$ cat src/rtl/alu16.sv
// alu16: combinational add/sub/and/not datapath with a zero flag, plus a
// registered {V,N,Z} status word loaded on demand.
module alu16 #(
  parameter int WIDTH = 16
) (
  input  logic             clk,
  input  logic             rst_n,
  input  logic [WIDTH-1:0] Ain,
  input  logic [WIDTH-1:0] Bin,
  input  logic [1:0]       ALUop,
  input  logic             load_s,
  output logic [WIDTH-1:0] out,
  output logic             Z,
  output logic [2:0]       status
);

  typedef enum logic [1:0] {
    OP_ADD = 2'b00,
    OP_SUB = 2'b01,
    OP_AND = 2'b10,
    OP_NOT = 2'b11
  } alu_op_e;

  alu_op_e          op;
  logic [WIDTH-1:0] result;
  logic             ovf;
  logic             neg;

  assign op = alu_op_e'(ALUop);

  // Result and signed-overflow detection for the selected operation
  always_comb begin
    result = '0;
    ovf    = 1'b0;
    case (op)
      OP_ADD: begin
        result = Ain + Bin;
        ovf    = (Ain[WIDTH-1] == Bin[WIDTH-1]) && (result[WIDTH-1] != Ain[WIDTH-1]);
      end
      OP_SUB: begin
        result = Ain - Bin;
        ovf    = (Ain[WIDTH-1] != Bin[WIDTH-1]) && (result[WIDTH-1] != Ain[WIDTH-1]);
      end
      OP_AND: result = Ain & Bin;
      OP_NOT: result = ~Bin;
      default: begin
        result = '0;
        ovf    = 1'b0;
      end
    endcase
  end

  assign out = result;
  assign Z   = (result == '0);
  assign neg = result[WIDTH-1];

  // Status word: cleared asynchronously, captures {V,N,Z} when load_s is high
  always_ff @(posedge clk or negedge rst_n) begin
    if (!rst_n) begin
      status <= '0;
    end else if (load_s) begin
      status <= {ovf, neg, Z};
    end
  end

endmodule

$ cat config.mk
export PLATFORM = asap7
export DESIGN_NAME = alu16
export DESIGN_NICKNAME = d
export VERILOG_FILES = /design/src/rtl/alu16.sv
export SDC_FILE = /design/constraint.sdc
export NUM_CORES = 1
export LEC_CHECK = 0
export BUFFER_PORTS_ARGS = -buffer_cell BUFx4_ASAP7_75t_R
export CAP_MARGIN = 30
export CORE_UTILIZATION = 45
export CORNER = TC
export DETAILED_ROUTE_END_ITERATION = 6
export GPL_TIMING_DRIVEN = 0
export PLACE_DENSITY = 0.7
export SLEW_MARGIN = 30
export SYNTH_ARGS = -nofsm -noshare
export SYNTH_HDL_FRONTEND = slang
export SYNTH_SLANG_ARGS = --single-unit
$ cat constraint.sdc
# times in ps, capacitances in fF
create_clock -name clk -period 660 [get_ports clk]
set_clock_uncertainty 10 [all_clocks]
set_input_delay 132 -clock clk [delete_from_list [all_inputs] [get_ports clk]]
set_output_delay 132 -clock clk [all_outputs]
set_load 5 [all_outputs]
==> summary.txt, run 1 <==
Route
  • M4 routed WL: 108 microns
  • WL final: 1.13 mm
  • Length of routed wiring on M2: 396 microns
  • Post-DRT Antenna Nets: 0
  • Avg WL per Cell: 2.06 microns
  • DRT iter0 DRCs: 89
  • DR vias/cell: 7.54
  • 1st-pass router iterations: 4
  • WL M3: 599 microns
  • # DRC: 0
  • Vias: 4155

Setup path
  • CP Depth: 13
  • Worst EP arrival: 508 ps
  • Slowest stage delay, CP: 44 ps
  • Register-to-Register Path Depth: 2
  • CP dominant cell by count: AND5x2
  • Critical path peak fanout: 6
  • Slowest cell on crit path: AO221x2
  • Crit path kind: primary input to output port
  • Worst path buffer plus inverter count: 3
  • Startpoint types: primary input
  • CP Capture Type: output port
  • Crit path required time: 518 ps
  • Crit path cell chain: BUFx12f > AND2x4 > FAx1 > INVx1 > MAJx2 > OA211x2 > AO221x2 > NAND3x1 > AND5x2 > AND5x2 > AND5x2 > AND3x2 > BUFx6f
  • Critical path's top delay family: simple AND/OR/NAND/NOR gates

CTS
  • Htree depth: 1
  • Root buf cell: BUFx2
  • CTS sink count: 3
  • Clk pin slew, worst setup/hold paths: 9 ps
  • Num CTS Buffers: 3
  • TritonCTS clock tree: built
  • CTS Buffer Depth: 2
  • Clock latency at the later pin of the worst-skew pair: 34 ps
  • Cts-stage hold buffer count: 0

Placed design
  • Gpl congestion: 0.563
  • Port bufs: 47
  • Placed Area: 50.9 sq um
  • Dpl hpwl: 929 microns
  • DP Worst Slack: -50.8 ps

Floorplan
  • Die area: 141 sq um
  • Width of the die: 11.9 microns
  • Die H: 11.9 microns
  • # rows: 36
  • Starting Density: 46.0%
  • Core area: 95.5 sq um
  • I/O pin cnt: 57

Logic synthesis
  • Post-synthesis compound-gate area fraction: 35.4%
  • Largest family of logic cells by synthesized area: simple AND/OR/NAND/NOR gates
  • Top cells by area, synth: AND2x2 (9.2%), AO21x1 (7.0%), NAND2x1 (7.0%)
  • Count of different cell masters after synthesis: 46
  • Mapped cell area: 44.0 sq um
  • Syn avg cell area: 0.105 sq um
  • Area share of fa/ha/maj cells after synthesis: 5.41%
  • Share of the synthesized area in the top cell type: 9.15%
  • Ys Warns: 1
  • Yosys top cell by area: AND2x2
  • Post-Synthesis Cells: 418
  • Ys flop type: DFFASRHQNx1
  • Ys async rst share: 100%
  • FF+latch count, synth: 3
  • Xor and xnor area share after synthesis: 8.49%
  • Register area share after synthesis: 2.59%
  • Simple-gate area share of the yosys netlist: 39.0%

STA
  • Fin. Hold Viols: 0
  • Worst Max-Slew Pin Slew: 60.2 ps
  • Worst setup margin: 9.64 ps
  • Fin crit share: 98.5%
  • Final hold slack: 61.8 ps
  • Finish-stage setup viols: 0
  • RSZ-0062 raised after global routing: no
  • Tmin final: 650 ps
  • Final slew viol count: 0
  • Setup_tns: 0 ps
  • Fmax: 1540 MHz
  • Slew HR: 81.2%

Job
  • Max-cap viol count: 0

Run status
  • Status: finished, final reports clean

Power
  • Worst IR drop on VDD: 0.803 mV
  • Power Total: 0.124 mW
  • Lkg Pwr: 41.4 nW
  • PwrDens: 2370 nW/um^2

Cells and area
  • Antenna Cells: 0
  • Reg area: 1.14 sq um
  • Nets@finish: 519
  • Area Growth Syn to Fin: 19.6%
  • Most flops, register: status
  • Design Area, Final: 52.6 sq um
  • Area of the multi-input gates: 39.1 sq um
  • Regs by FF count: status x3
  • Share of cells above drive strength 1: 46.8%
  • Largest register FFs: 3
  • Fillers: 562

Worst hold path
  • Hold depth: 2
  • HP Class: register to register

Global route
  • Largest net degree at the start of global routing: 11
  • Vias in the first global route: 3788
  • Global-route wire length before repair: 1.77 mm
  • Congestion Overflow GR: 0
  • Total track usage: 9.67%
## kinds of logic (layout without fill, tap and decap cells)
logic type	Yosys count	in the layout
compound gates	126	126
xor+xnor	23	23
fa+ha+maj	17	17
buf+inv	71	130
flops	3	3
other cells	1	3
simple gates	177	177
## power breakdown
part | internal (mW) | leakage (nW) | total (mW) | switching [mW]
Combinational | 0.0526 | 40.6 | 0.111 | 0.0584
Clock | 0.00602 | 0.273 | 0.00866 | 0.00264
Sequential | 0.00453 | 0.496 | 0.00472 | 0.000195
Total | 0.0631 | 41.4 | 0.124 | 0.0612
## path summary, 6_finish.rpt
kind                       startpoint   endpoint  slack (ps)
min in group asynchronous       rst_n  status[1]          83
min reg2reg                 status[1]  status[1]          62
max reg2reg                 status[1]  status[1]         534
max                            Ain[0]          Z          10
max in group asynchronous       rst_n  status[0]         543
min                         status[1]  status[1]          62
## synthesized netlist by cell type, drive strengths merged, types with 2 or more instances
library cell,instances
NOR3,5
OR3,26
AND5,5
XNOR2,16
OAI21,6
OAI22,2
NOR2,15
AO221,13
XOR2,7
AO22,5
OR2,14
BUF,20
AND2,46
NAND3,4
NAND2,35
DFFASRHQN,3
AOI211,6
OA22,3
AO21,35
AND4,8
AOI21,10
AO31,3
MAJ,15
AO211,3
OR4,4
OA211,17
OA21,12
AND3,14
AO32,7
INV,51
OA31,2
FA,2
## worst min-delay path: cells and delay by family (launching register included)
kind | cells | cell delay (ps)
flops | 1 | 54
simple gates | 1 | 22
compound gates | 1 | 8
## stage by stage
step	util, %	cells
5_1_grt	55.0	551
3_5_place_dp	53.3	539
6_report	55.0	551
3_3_place_gp	53.3	539
4_1_cts	54.6	550
2_1_floorplan	-	420
## placed cells by master (no fill, tap or decap), types with 4 or more instances in the layout
cell	count
INVx1	51
AND2x2	45
BUFx4	43
NAND2x1	35
AO21x1	35
OR3x1	26
BUFx2	19
OA211x2	17
NOR2x1	15
MAJx2	15
XNOR2x2	13
AND3x1	13
OR2x2	12
OA21x2	12
AO221x1	11
AOI21x1	10
BUFx3	9
AND4x1	8
XOR2x2	7
AOI211x1	6
AO32x1	6
OAI21x1	6
NOR3x1	5
BUFx6f	4
OR4x1	4
AO22x1	4
## cell type report
cell class              instances  share of cell area (%)
plain buffers                  20                    3.30
multi-input cells             343                    74.3
flip-flops and latches          3                    2.16
tie cells                       3                   0.250
inverters                      51                    4.24
well taps                      72                    3.99
clock buffers                   4                   0.555
repair buffers                 55                    11.2
## routing by layer
metal / up-vias / global-route usage (%) / part of all wire [%]
M1: 1608 / - / -
M2: 2253 / 21.9 / 35
M3: 261 / 21.6 / 53
M4: 33 / 1.42 / 9.5
M5: 0 / 1.41 / 2.6
M6: 0 / 0 / 0
M7: - / 0 / 0
## what timing repair did
item,CTS,global route
setup buffers,7,2
setup endpoints to repair,1,1
gates resized for setup,8,4
pin swaps,11,10
cloned,0,0
Note: power is estimated with default switching activity, not from simulation.
==> inputs of run 2 (changes only) <==
- CORE_MARGIN: default -> 0.5
- GPL_TIMING_DRIVEN: 0 -> default
==> run 2 against run 1 <==
- critical path depth increased by 1
- setup slack improved by 0.89 ps
- die area decreased by 16%
- clock power increased by 6.5%
- clock-buffer cell count unchanged
- critical path type unchanged
==> summary.txt, run 2 (synthesis gave the netlist of run 1 again) <==
Run status
  • Status: finished, final reports clean

Cells and area
  • Area Growth Syn to Fin: 21.8%
  • Most flops, register: status
  • Fillers: 528 (-6.0%)
  • Most frequent cells in the layout: BUFx4 (53), INVx1 (51), AND2x2 (44)
  • Share of cells above drive strength 1: 48.0% (+1.2 points)
  • Regs by FF count: status x3
  • Most common cell after layout, fill and taps aside: BUFx4
  • Nets@finish: 530 (+2.1%)
  • Largest register FFs: 3 (unchanged)
  • Final core utilization: 56.0% (+1.0 points)
  • Antenna Cells: 0 (unchanged)

CTS
  • Root buf cell: BUFx2
  • Cts-stage hold buffer count: 0 (unchanged)
  • Num CTS Buffers: 3 (unchanged)
  • Clk pin slew, worst setup/hold paths: 10 ps (about the same)
  • CTS Buffer Depth: 2 (unchanged)
  • CTS sink count: 3 (unchanged)
  • Clock latency at the later pin of the worst-skew pair: 35 ps (about the same)
  • Htree depth: 1 (unchanged)
  • TritonCTS clock tree: built

Floorplan
  • Width of the die: 10.9 microns (-8.4%)
  • Die area: 118 sq um (-16%)
  • Die H: 10.9 microns (-8.4%)
  • I/O pin cnt: 57 (unchanged)
  • Starting Density: 46.0% (unchanged)
  • Core area: 95.5 sq um (unchanged)
  • # rows: 36 (unchanged)

STA
  • Final hold slack: 62.7 ps (+0.976 ps)
  • Slew HR: 80.9% (-0.33 points)
  • Fin crit share: 98.4% (-0.13 points)
  • Fin. Hold Viols: 0 (unchanged)
  • Fmax: 1540 MHz (+0.14%)
  • Final slew viol count: 0 (unchanged)
  • Finish-stage setup viols: 0 (unchanged)
  • RSZ-0062 raised after global routing: no
  • Tmin final: 649 ps (-0.885 ps)
  • Worst Max-Slew Pin Slew: 61.2 ps (+1.05 ps)

Route
  • 1st-pass router iterations: 3 (-1)
  • # DRC: 0 (unchanged)
  • Avg WL per Cell: 1.92 microns (-6.8%)
  • DRT iter0 DRCs: 135 (+52%)
  • Vias: 4079 (-1.8%)
  • Post-DRT Antenna Nets: 0 (unchanged)
  • DR vias/cell: 7.26 (-3.8%)
  • WL final: 1.08 mm (-4.9%)

Placed design
  • Dpl hpwl: 902 microns (-2.9%)
  • Port bufs: 56 (+19%)
  • Gpl congestion: 0.581 (+3.2%)

Setup path
  • Worst EP arrival: 507 ps (about the same)
  • Startpoint types: primary input
  • Crit. Startpoint: Ain[0]
  • CP dominant cell by count: BUFx6f
  • Crit path kind: primary input to output port
  • Crit path cell chain: BUFx6f > AND2x4 > FAx1 > INVx1 > AO21x1 > AO221x1 > BUFx3 > AOI211x1 > OR5x1 > NAND2x1 > AO32x1 > AND4x1 > AND3x2 > BUFx6f
  • Worst reg2reg setup slack: 534 ps (about the same)
  • Register-to-Register Path Depth: 2 (unchanged)
  • CP Capture Type: output port
  • Slowest cell on crit path: OR5x1
  • Critical R2R Launch: status[1]
  • Slowest stage delay, CP: 65 ps (+21 ps)
  • R2R Path End: status[1]
  • Critical path peak fanout: 5 (-1)
  • Crit path required time: 518 ps (about the same)

Global route
  • Largest net degree at the start of global routing: 15 (+4)
  • Vias in the first global route: 3759 (-0.77%)
  • Congestion Overflow GR: 0 (unchanged)
  • Total track usage: 10.9% (+1.2 points)
  • Global-route wire length before repair: 1.72 mm (-2.9%)

Power
  • Lkg Pwr: 42.8 nW (+3.5%)
  • Worst IR drop on VDD: 0.724 mV (-9.8%)
  • PwrDens: 2400 nW/um^2 (+1.3%)

Worst hold path
  • HP Class: register to register
  • Hold_sp: status[1]
  • Hold endpoint: status[1]
  • Hold depth: 2 (unchanged)

Job
  • Max-cap viol count: 0 (unchanged)
[run 2: cell types whose count changed in the layout (fill, tap and decap cells not counted), sizes merged]
cell  delta
BUF     +11
[run 2: through the flow]
stage / setup TNS [ps] / cell area (sq um) / worst slack (ps) / total power, mW / instances
floorplan: 0 / 44.0 / 22.6 / 0.0877 / 420
global placement: -31.3 / 52.5 / -31.3 / 0.117 / 554
detailed placement: -33.5 / 52.5 / -33.5 / 0.117 / 554
CTS: 0 / 53.2 / 0.988 / 0.127 / 559
global route: 0 / 53.5 / 0.387 / 0.133 / 562
finish: 0 / 53.5 / 10.5 / 0.128 / 562
[run 2: metal layers]
layer	track usage (%)	vias up	wire, microns
M5	2.05	0	31
M1	-	1630	-
M3	23.4	247	559
M6	0	0	0
M7	0	-	0
M4	1.57	49	93
M2	25.0	2153	393
[run 2: worst max path at each step]
stage | end | slack (ps)
floorplan | Z | 23
global route | Z | 0.4
global placement | Z | -31
finish | Z | 11
detailed placement | Z | -34
CTS | Z | 1
[run 2: final cells by class]
class	count	area (sq um)	share of cell area, %
multi-input cells	343	39.1	73.1
repair buffers	86	8.53	15.9
inverters	51	2.23	4.17
well taps	72	2.10	3.92
flip-flops and latches	3	1.14	2.12
clock buffers	4	0.292	0.545
tie cells	3	0.131	0.245
[run 2: worst max-delay path, delay by kind of cell]
kind	cells	cell delay [ps]
buffers and inverters	4	76
AO/OA/AOI/OAI	4	111
AND/OR/NAND/NOR	5	166
adder cells (fa/ha/maj)	1	20
[run 2: repair_timing]
action / CTS / global route
gates resized for setup: 7 / 3
endpoints found under the setup margin: 1 / 1
pin swaps: 13 / 14
setup buffers: 2 / 3
[run 2: report_power, final]
group	internal, mW	switching [mW]	total, mW
combinational	0.0556	0.0588	0.114
sequential	0.00452	0.000221	0.00474
clock	0.00604	0.00318	0.00922
total	0.0662	0.0622	0.128
